==> src/rtl/mul_pkg.sv <==
// Shared types and defaults for the multiplier arbiter.
// Latency: n/a (declarations only).
// Backpressure: n/a.
package mul_pkg;

    localparam int OP_W_DEF    = 32;
    localparam int TIMEOUT_DEF = 64;

    typedef enum logic [1:0] {
        IDLE  = 2'd0,
        ISSUE = 2'd1,
        WAIT  = 2'd2,
        RESP  = 2'd3
    } mul_arb_state_t;

endpackage

==> src/rtl/rr_arbiter.sv <==
// Round-robin pick: first asserted request at or after ptr_i, wrapping modulo NREQ.
// Latency: purely combinational.
// Backpressure: none; the caller decides when the grant is consumed.
//
// Ports:
//   req_i      request vector
//   ptr_i      highest-priority index for this pick
//   gnt_o      one-hot grant (all-zero when no request)
//   gnt_idx_o  index of the granted requester
//   gnt_vld_o  at least one request is asserted
module rr_arbiter #(
    parameter  int NREQ = 4,
    localparam int IDW  = $clog2(NREQ)
) (
    input  logic [NREQ-1:0] req_i,
    input  logic [IDW-1:0]  ptr_i,
    output logic [NREQ-1:0] gnt_o,
    output logic [IDW-1:0]  gnt_idx_o,
    output logic            gnt_vld_o
);

    logic [IDW-1:0] scan_idx;
    logic           found;

    // Walk the requesters in priority order starting at ptr_i; the first hit wins.
    always_comb begin
        gnt_o     = '0;
        gnt_idx_o = '0;
        scan_idx  = '0;
        found     = 1'b0;
        for (int k = 0; k < NREQ; k++) begin
            scan_idx = IDW'((int'(ptr_i) + k) % NREQ);
            if (!found && req_i[scan_idx]) begin
                found            = 1'b1;
                gnt_o[scan_idx]  = 1'b1;
                gnt_idx_o        = scan_idx;
            end
        end
    end

    assign gnt_vld_o = |req_i;

endmodule

==> src/rtl/mul_arbiter.sv <==
// Shares one iterative multiplier between NREQ requesters with round-robin grants.
// Latency: accept T -> mul_start T+1 -> response one cycle after mul_done (or watchdog expiry).
// Backpressure: one request in flight; req_ready stays low until the response is taken on rsp_ready.
//
// Ports:
//   clk, rst_n                       clock, async active-low reset
//   req_valid/req_ready              per-requester handshake (ready is one-hot, IDLE only)
//   req_a, req_b                     packed operands, slice [i*OP_W +: OP_W] per requester
//   rsp_valid/rsp_ready              response handshake
//   rsp_id, rsp_result, rsp_err      requester index, product, watchdog-timeout flag
//   mul_start, mul_a, mul_b          start pulse and latched operands to the multiplier
//   mul_done, mul_result             completion pulse and product from the multiplier
module mul_arbiter
    import mul_pkg::*;
#(
    parameter  int NREQ    = 4,
    parameter  int OP_W    = OP_W_DEF,
    parameter  int TIMEOUT = TIMEOUT_DEF,
    localparam int IDW     = $clog2(NREQ)
) (
    input  logic                 clk,
    input  logic                 rst_n,
    input  logic [NREQ-1:0]      req_valid,
    output logic [NREQ-1:0]      req_ready,
    input  logic [NREQ*OP_W-1:0] req_a,
    input  logic [NREQ*OP_W-1:0] req_b,
    output logic                 rsp_valid,
    input  logic                 rsp_ready,
    output logic [IDW-1:0]       rsp_id,
    output logic [2*OP_W-1:0]    rsp_result,
    output logic                 rsp_err,
    output logic                 mul_start,
    output logic [OP_W-1:0]      mul_a,
    output logic [OP_W-1:0]      mul_b,
    input  logic                 mul_done,
    input  logic [2*OP_W-1:0]    mul_result
);

    // Wide enough to hold TIMEOUT-1 for any TIMEOUT >= 1.
    localparam int             WD_W    = $clog2(TIMEOUT + 1);
    localparam logic [WD_W-1:0] WD_LAST = WD_W'(TIMEOUT - 1);

    mul_arb_state_t      state_q;
    logic [IDW-1:0]      rr_ptr_q;
    logic [IDW-1:0]      id_q;
    logic [OP_W-1:0]     a_q;
    logic [OP_W-1:0]     b_q;
    logic [2*OP_W-1:0]   result_q;
    logic                err_q;
    logic                start_q;
    logic                rsp_vld_q;
    logic [WD_W-1:0]     wd_q;

    logic [NREQ-1:0]     gnt;
    logic [IDW-1:0]      gnt_idx;
    logic                gnt_vld;
    logic [IDW-1:0]      rr_ptr_d;

    rr_arbiter #(
        .NREQ (NREQ)
    ) u_rr_arbiter (
        .req_i     (req_valid),
        .ptr_i     (rr_ptr_q),
        .gnt_o     (gnt),
        .gnt_idx_o (gnt_idx),
        .gnt_vld_o (gnt_vld)
    );

    // Ready is only offered in IDLE; gating with rst_n keeps it low while reset is held
    // even though the state register already reads IDLE.
    assign req_ready = (rst_n && (state_q == IDLE)) ? gnt : '0;

    // Next pointer is one past the winner so the winner drops to lowest priority.
    assign rr_ptr_d = (gnt_idx == IDW'(NREQ - 1)) ? '0 : gnt_idx + IDW'(1);

    always_ff @(posedge clk or negedge rst_n) begin
        if (!rst_n) begin
            state_q   <= IDLE;
            rr_ptr_q  <= '0;
            id_q      <= '0;
            a_q       <= '0;
            b_q       <= '0;
            result_q  <= '0;
            err_q     <= 1'b0;
            start_q   <= 1'b0;
            rsp_vld_q <= 1'b0;
            wd_q      <= '0;
        end else begin
            start_q <= 1'b0;
            case (state_q)
                IDLE: begin
                    if (gnt_vld) begin
                        a_q      <= req_a[gnt_idx*OP_W +: OP_W];
                        b_q      <= req_b[gnt_idx*OP_W +: OP_W];
                        id_q     <= gnt_idx;
                        rr_ptr_q <= rr_ptr_d;
                        start_q  <= 1'b1;
                        state_q  <= ISSUE;
                    end
                end
                ISSUE: begin
                    wd_q    <= '0;
                    state_q <= WAIT;
                end
                WAIT: begin
                    // Completion takes priority over a watchdog expiring in the same cycle.
                    if (mul_done) begin
                        result_q  <= mul_result;
                        err_q     <= 1'b0;
                        rsp_vld_q <= 1'b1;
                        state_q   <= RESP;
                    end else if (wd_q == WD_LAST) begin
                        result_q  <= '0;
                        err_q     <= 1'b1;
                        rsp_vld_q <= 1'b1;
                        state_q   <= RESP;
                    end else begin
                        wd_q <= wd_q + WD_W'(1);
                    end
                end
                RESP: begin
                    if (rsp_ready) begin
                        rsp_vld_q <= 1'b0;
                        state_q   <= IDLE;
                    end
                end
                default: state_q <= IDLE;
            endcase
        end
    end

    assign rsp_valid  = rsp_vld_q;
    assign rsp_id     = id_q;
    assign rsp_result = result_q;
    assign rsp_err    = err_q;
    assign mul_start  = start_q;
    assign mul_a      = a_q;
    assign mul_b      = b_q;

endmodule

==> config.mk <==
export PLATFORM = asap7
export DESIGN_NAME = mul_arbiter
export DESIGN_NICKNAME = d
export VERILOG_FILES = /design/src/rtl/mul_pkg.sv /design/src/rtl/rr_arbiter.sv /design/src/rtl/mul_arbiter.sv
export SDC_FILE = /design/constraint.sdc
export NUM_CORES = 1
export LEC_CHECK = 0
export BUFFER_PORTS_ARGS = -buffer_cell BUFx2_ASAP7_75t_R
export CAP_MARGIN = 5
export CORE_ASPECT_RATIO = 0.5
export CORE_UTILIZATION = 42
export CORNER = BC
export CTS_BUF_LIST = BUFx4_ASAP7_75t_R BUFx8_ASAP7_75t_R BUFx16f_ASAP7_75t_R
export DETAILED_ROUTE_END_ITERATION = 6
export GPL_ROUTABILITY_DRIVEN = 0
export PLACE_DENSITY_LB_ADDON = 0.25
export SYNTH_ARGS = -nofsm -noshare
export SYNTH_HDL_FRONTEND = slang
export SYNTH_SLANG_ARGS = --single-unit
==> constraint.sdc <==
# times in ps, capacitances in fF
create_clock -name clk -period 250 [get_ports clk]
set_input_delay 25 -clock clk [delete_from_list [all_inputs] [get_ports clk]]
set_output_delay 25 -clock clk [all_outputs]
set_load 5 [all_outputs]
==> results.md <==
- Nets: 1926
- Post-Syn Area: 122 µm²
- Status: finished with violations
- R2r worst-path depth: 9
- Largest net degree at the start of global routing: 67
- Avg Cell Area, Syn: 0.145 µm²
- Final period util: 105%
- Post-DP HPWL: 2780 µm
- Core Util, Final: 64.6%
- Crit path DAT: 237 ps
- Cts bufs inserted: 17
- Hold/Removal Path Class: primary input to flop
- Sequential area share after synthesis: between 40 and 50%
- DRC: 0
- Starting Density: 42.7%
- WP data required: 225 ps
- Failing checks: setup timing
- Post-route setup slack: -11.6 ps
- Startpoint types: flop
- Crit-path max FO: 28
- Core ar.: 285 µm²
- Num rows: 44
- Post-route non-filler standard cell count: 1699
- Setup WS pre-CTS: -2.07 ps
- CP endpoint kind: primary output
- Yosys reg bits: 144
- CP Class: flop to primary output
- Count of cell types in the netlist: 34
- R2R Setup Slk: -1 ps
- Die area: 366 µm²
- Slew headroom: 41.7%
- Crit path capture: req_ready[2]
- Post-DR wirelength/cell: about 2.4 µm
- Buffers on Ports: 464
- Crit. Startpoint: rr_ptr_q[1]
- Worst-Margin Slew: ~190 ps
- CTS tree: built
- Skew-Pair Late Insertion Delay: 61 ps
- R2r endpoint: mul_a[12]
- Fillcell total: between 1000 and 1500
- Die Y: approximately 14 µm
- Final wirelength: 4080 µm
- Unrepaired setup endpoints after global routing: true
- IR Drop Worst-Case VDD: 9.64 mV
- CTS Sinks: roughly 140
- Vias in the first global route: 11900
- Final-report setup violation count: 4
- Tot GR Track Use: around an eighth
- Routed via count: 12500
- Number of cells after detailed placement: 1473
- Synth-to-layout area growth: 51.6%
- Post-DRT Antenna Nets: 0
- Max-cap viol count: 0
- Initial detailed-routing violation count: 450
- Yosys warning count: 1
- Slew Limit Fails: 0
- Grt ovf: 0
- PwrDens: 32800 nW/µm²
- Fraction of layout cells with a size suffix above 1: between 50% and 60%
- Via density: 7.38
- Skew final: around 6.1 ps
- Reg2reg start: rr_ptr_q[1]
- FMAX: 3820 MHz
- Hold Vio Cnt, Final: 0
- Clock Tree Root: BUFx8
- CTS H-tree depth: 4
- Die W: 26.1 µm
- Synth Instances: 837
- Pre-Repair DR Iteration Count: 4
- First-pass GRT wire length: 6000 µm
- Leakage: 96.6 nW
- Tmin final: ~260 ps
- Clock tree buffer depth: 2
- Reg clk slew, reported paths: 12 ps
- Antenna cells: 0
- I/O pin cnt: around 470
[metal layers]
layer | GRT usage (%) | wire length [µm] | share of wire (%)
M7 | 0 | 4 | 0.098
M3 | 24.6 | 1860 | 46
M4 | 5.00 | 565 | 14
M2 | 26.3 | 1190 | 29
M5 | 8.33 | 459 | 11
M6 | 0 | 0 | 0
[area by class of cell]
type / count / area, µm² / share of cell area (%)
clock buffer: 18 / 5.48 / 2.97
clock inverter: 14 / 3.37 / 1.82
inverter: 148 / 6.49 / 3.52
multi-input combinational: 459 / 53.4 / 28.9
sequential: 144 / 54.6 / 29.6
tap: 88 / 2.57 / 1.39
tie: 144 / 6.30 / 3.41
timing repair buffer: 684 / 52.4 / 28.4
[stage by stage]
step           area (µm²)  hold slack (ps)  setup TNS [ps]  total power, mW
2_1_floorplan         128             8.10               0             3.99
3_3_place_gp          159             35.8               0             4.64
3_5_place_dp          159             35.4           -26.5             4.68
4_1_cts               182           0.0270           -25.1             6.00
5_1_grt               185            0.140           -91.0             6.23
6_report              185             2.70           -31.0             6.06
[cells in the final DEF, fill, tap and decap left out, drive strengths merged, types with 4 or more instances in the layout]
cell and instances:
AO21 8, AND2 132, BUF 702, NAND2 5, TIEHI 144, OA211 65, AO221 129, CKINVDC 8
NOR2 5, OR3 9, DFFASRHQN 144, AND3 10, INV 154, OR4 4, AO32 66, OA21 9
[logic make-up (layout without fill, tap and decap cells)]
group | Yosys count | in the layout | share of synthesized area [%]
XOR/XNOR | 1 | 1 | 0.132
AO/OA/AOI/OAI | 287 | 287 | 30.5
AND/OR/NAND/NOR | 170 | 171 | 12.7
buffers and inverters | 234 | 864 | 11.8
other | 1 | 144 | 0.0359
flip-flops | 144 | 144 | 44.8
[critical path, cell delays in order (launching register included)]
cell and delay (ps):
DFFASRHQNx1 51, INVx1 17, AO21x1 19, AO221x2 30, BUFx12f 15, AND3x1 21
BUFx3 17
[flip-flops by register name (all words and copies together) (netlist names)]
register / flops
rsp_id: 2
rsp_err: 1
mul_start: 1
rr_ptr_q: 2
rsp_result: 64
wd_q: 7
mul_b: 32
mul_a: 32
state_q: 2
rsp_valid: 1
[worst min-delay path by stage]
stage	start	to	cells after the start
after floorplan	rst_n	mul_a[0]	0
after global placement	rst_n	rsp_result[63]	1
after detailed placement	rst_n	rsp_result[37]	1
after CTS	mul_result[49]	rsp_result[49]	4
after global routing	mul_result[44]	rsp_result[44]	4
final	mul_result[27]	rsp_result[27]	4
[repair_timing]
action                                 in CTS  in global routing
endpoints found under the hold margin     118                  0
setup endpoints to repair                  65                 65
setup buffers                              10                  6
hold buffers                              167                  0
pin swaps                                   7                  8
resized for setup                          14                 30
cloned                                      4                  7
[where the power goes]
part / total (mW) / switching, mW / internal [mW]
Sequential: 1.63 / 0.143 / 1.49
Clock: 1.17 / 0.488 / 0.681
Combinational: 3.25 / 1.87 / 1.38
[synth_stat cells]
cell type | number | share of area, %
INVx1 | 148 | 5.3
AO21x1 | 8 | 0.57
AOI21x1 | 2 | 0.19
OAI22x1 | 2 | 0.24
BUFx4f | 1 | 0.096
OA21x2 | 9 | 0.75
OR4x1 | 4 | 0.34
AO31x2 | 1 | 0.19
NOR2x1 | 5 | 0.36
BUFx6f | 17 | 2.0
OR3x1 | 8 | 0.57
NAND3x2 | 1 | 0.24
OAI21x1 | 2 | 0.19
AO32x1 | 66 | 6.3
AND2x2 | 131 | 9.4
OA211x2 | 65 | 6.2
NAND2x2 | 2 | 0.24
BUFx3 | 12 | 0.86
TIEHIx1 | 1 | 0.036
AOI22x1 | 2 | 0.24
NAND2x1 | 2 | 0.14
BUFx12f | 1 | 0.22
AO221x2 | 1 | 0.13
BUFx2 | 55 | 3.3
XNOR2x2 | 1 | 0.13
AO22x1 | 1 | 0.11
OR3x2 | 1 | 0.084
DFFASRHQNx1 | 144 | 45
AND4x1 | 3 | 0.25
NOR3x1 | 1 | 0.13
OR2x2 | 1 | 0.072
AO221x1 | 128 | 15
AND3x1 | 10 | 0.72
AND2x4 | 1 | 0.12
Note: power is estimated with default switching activity, not from simulation.
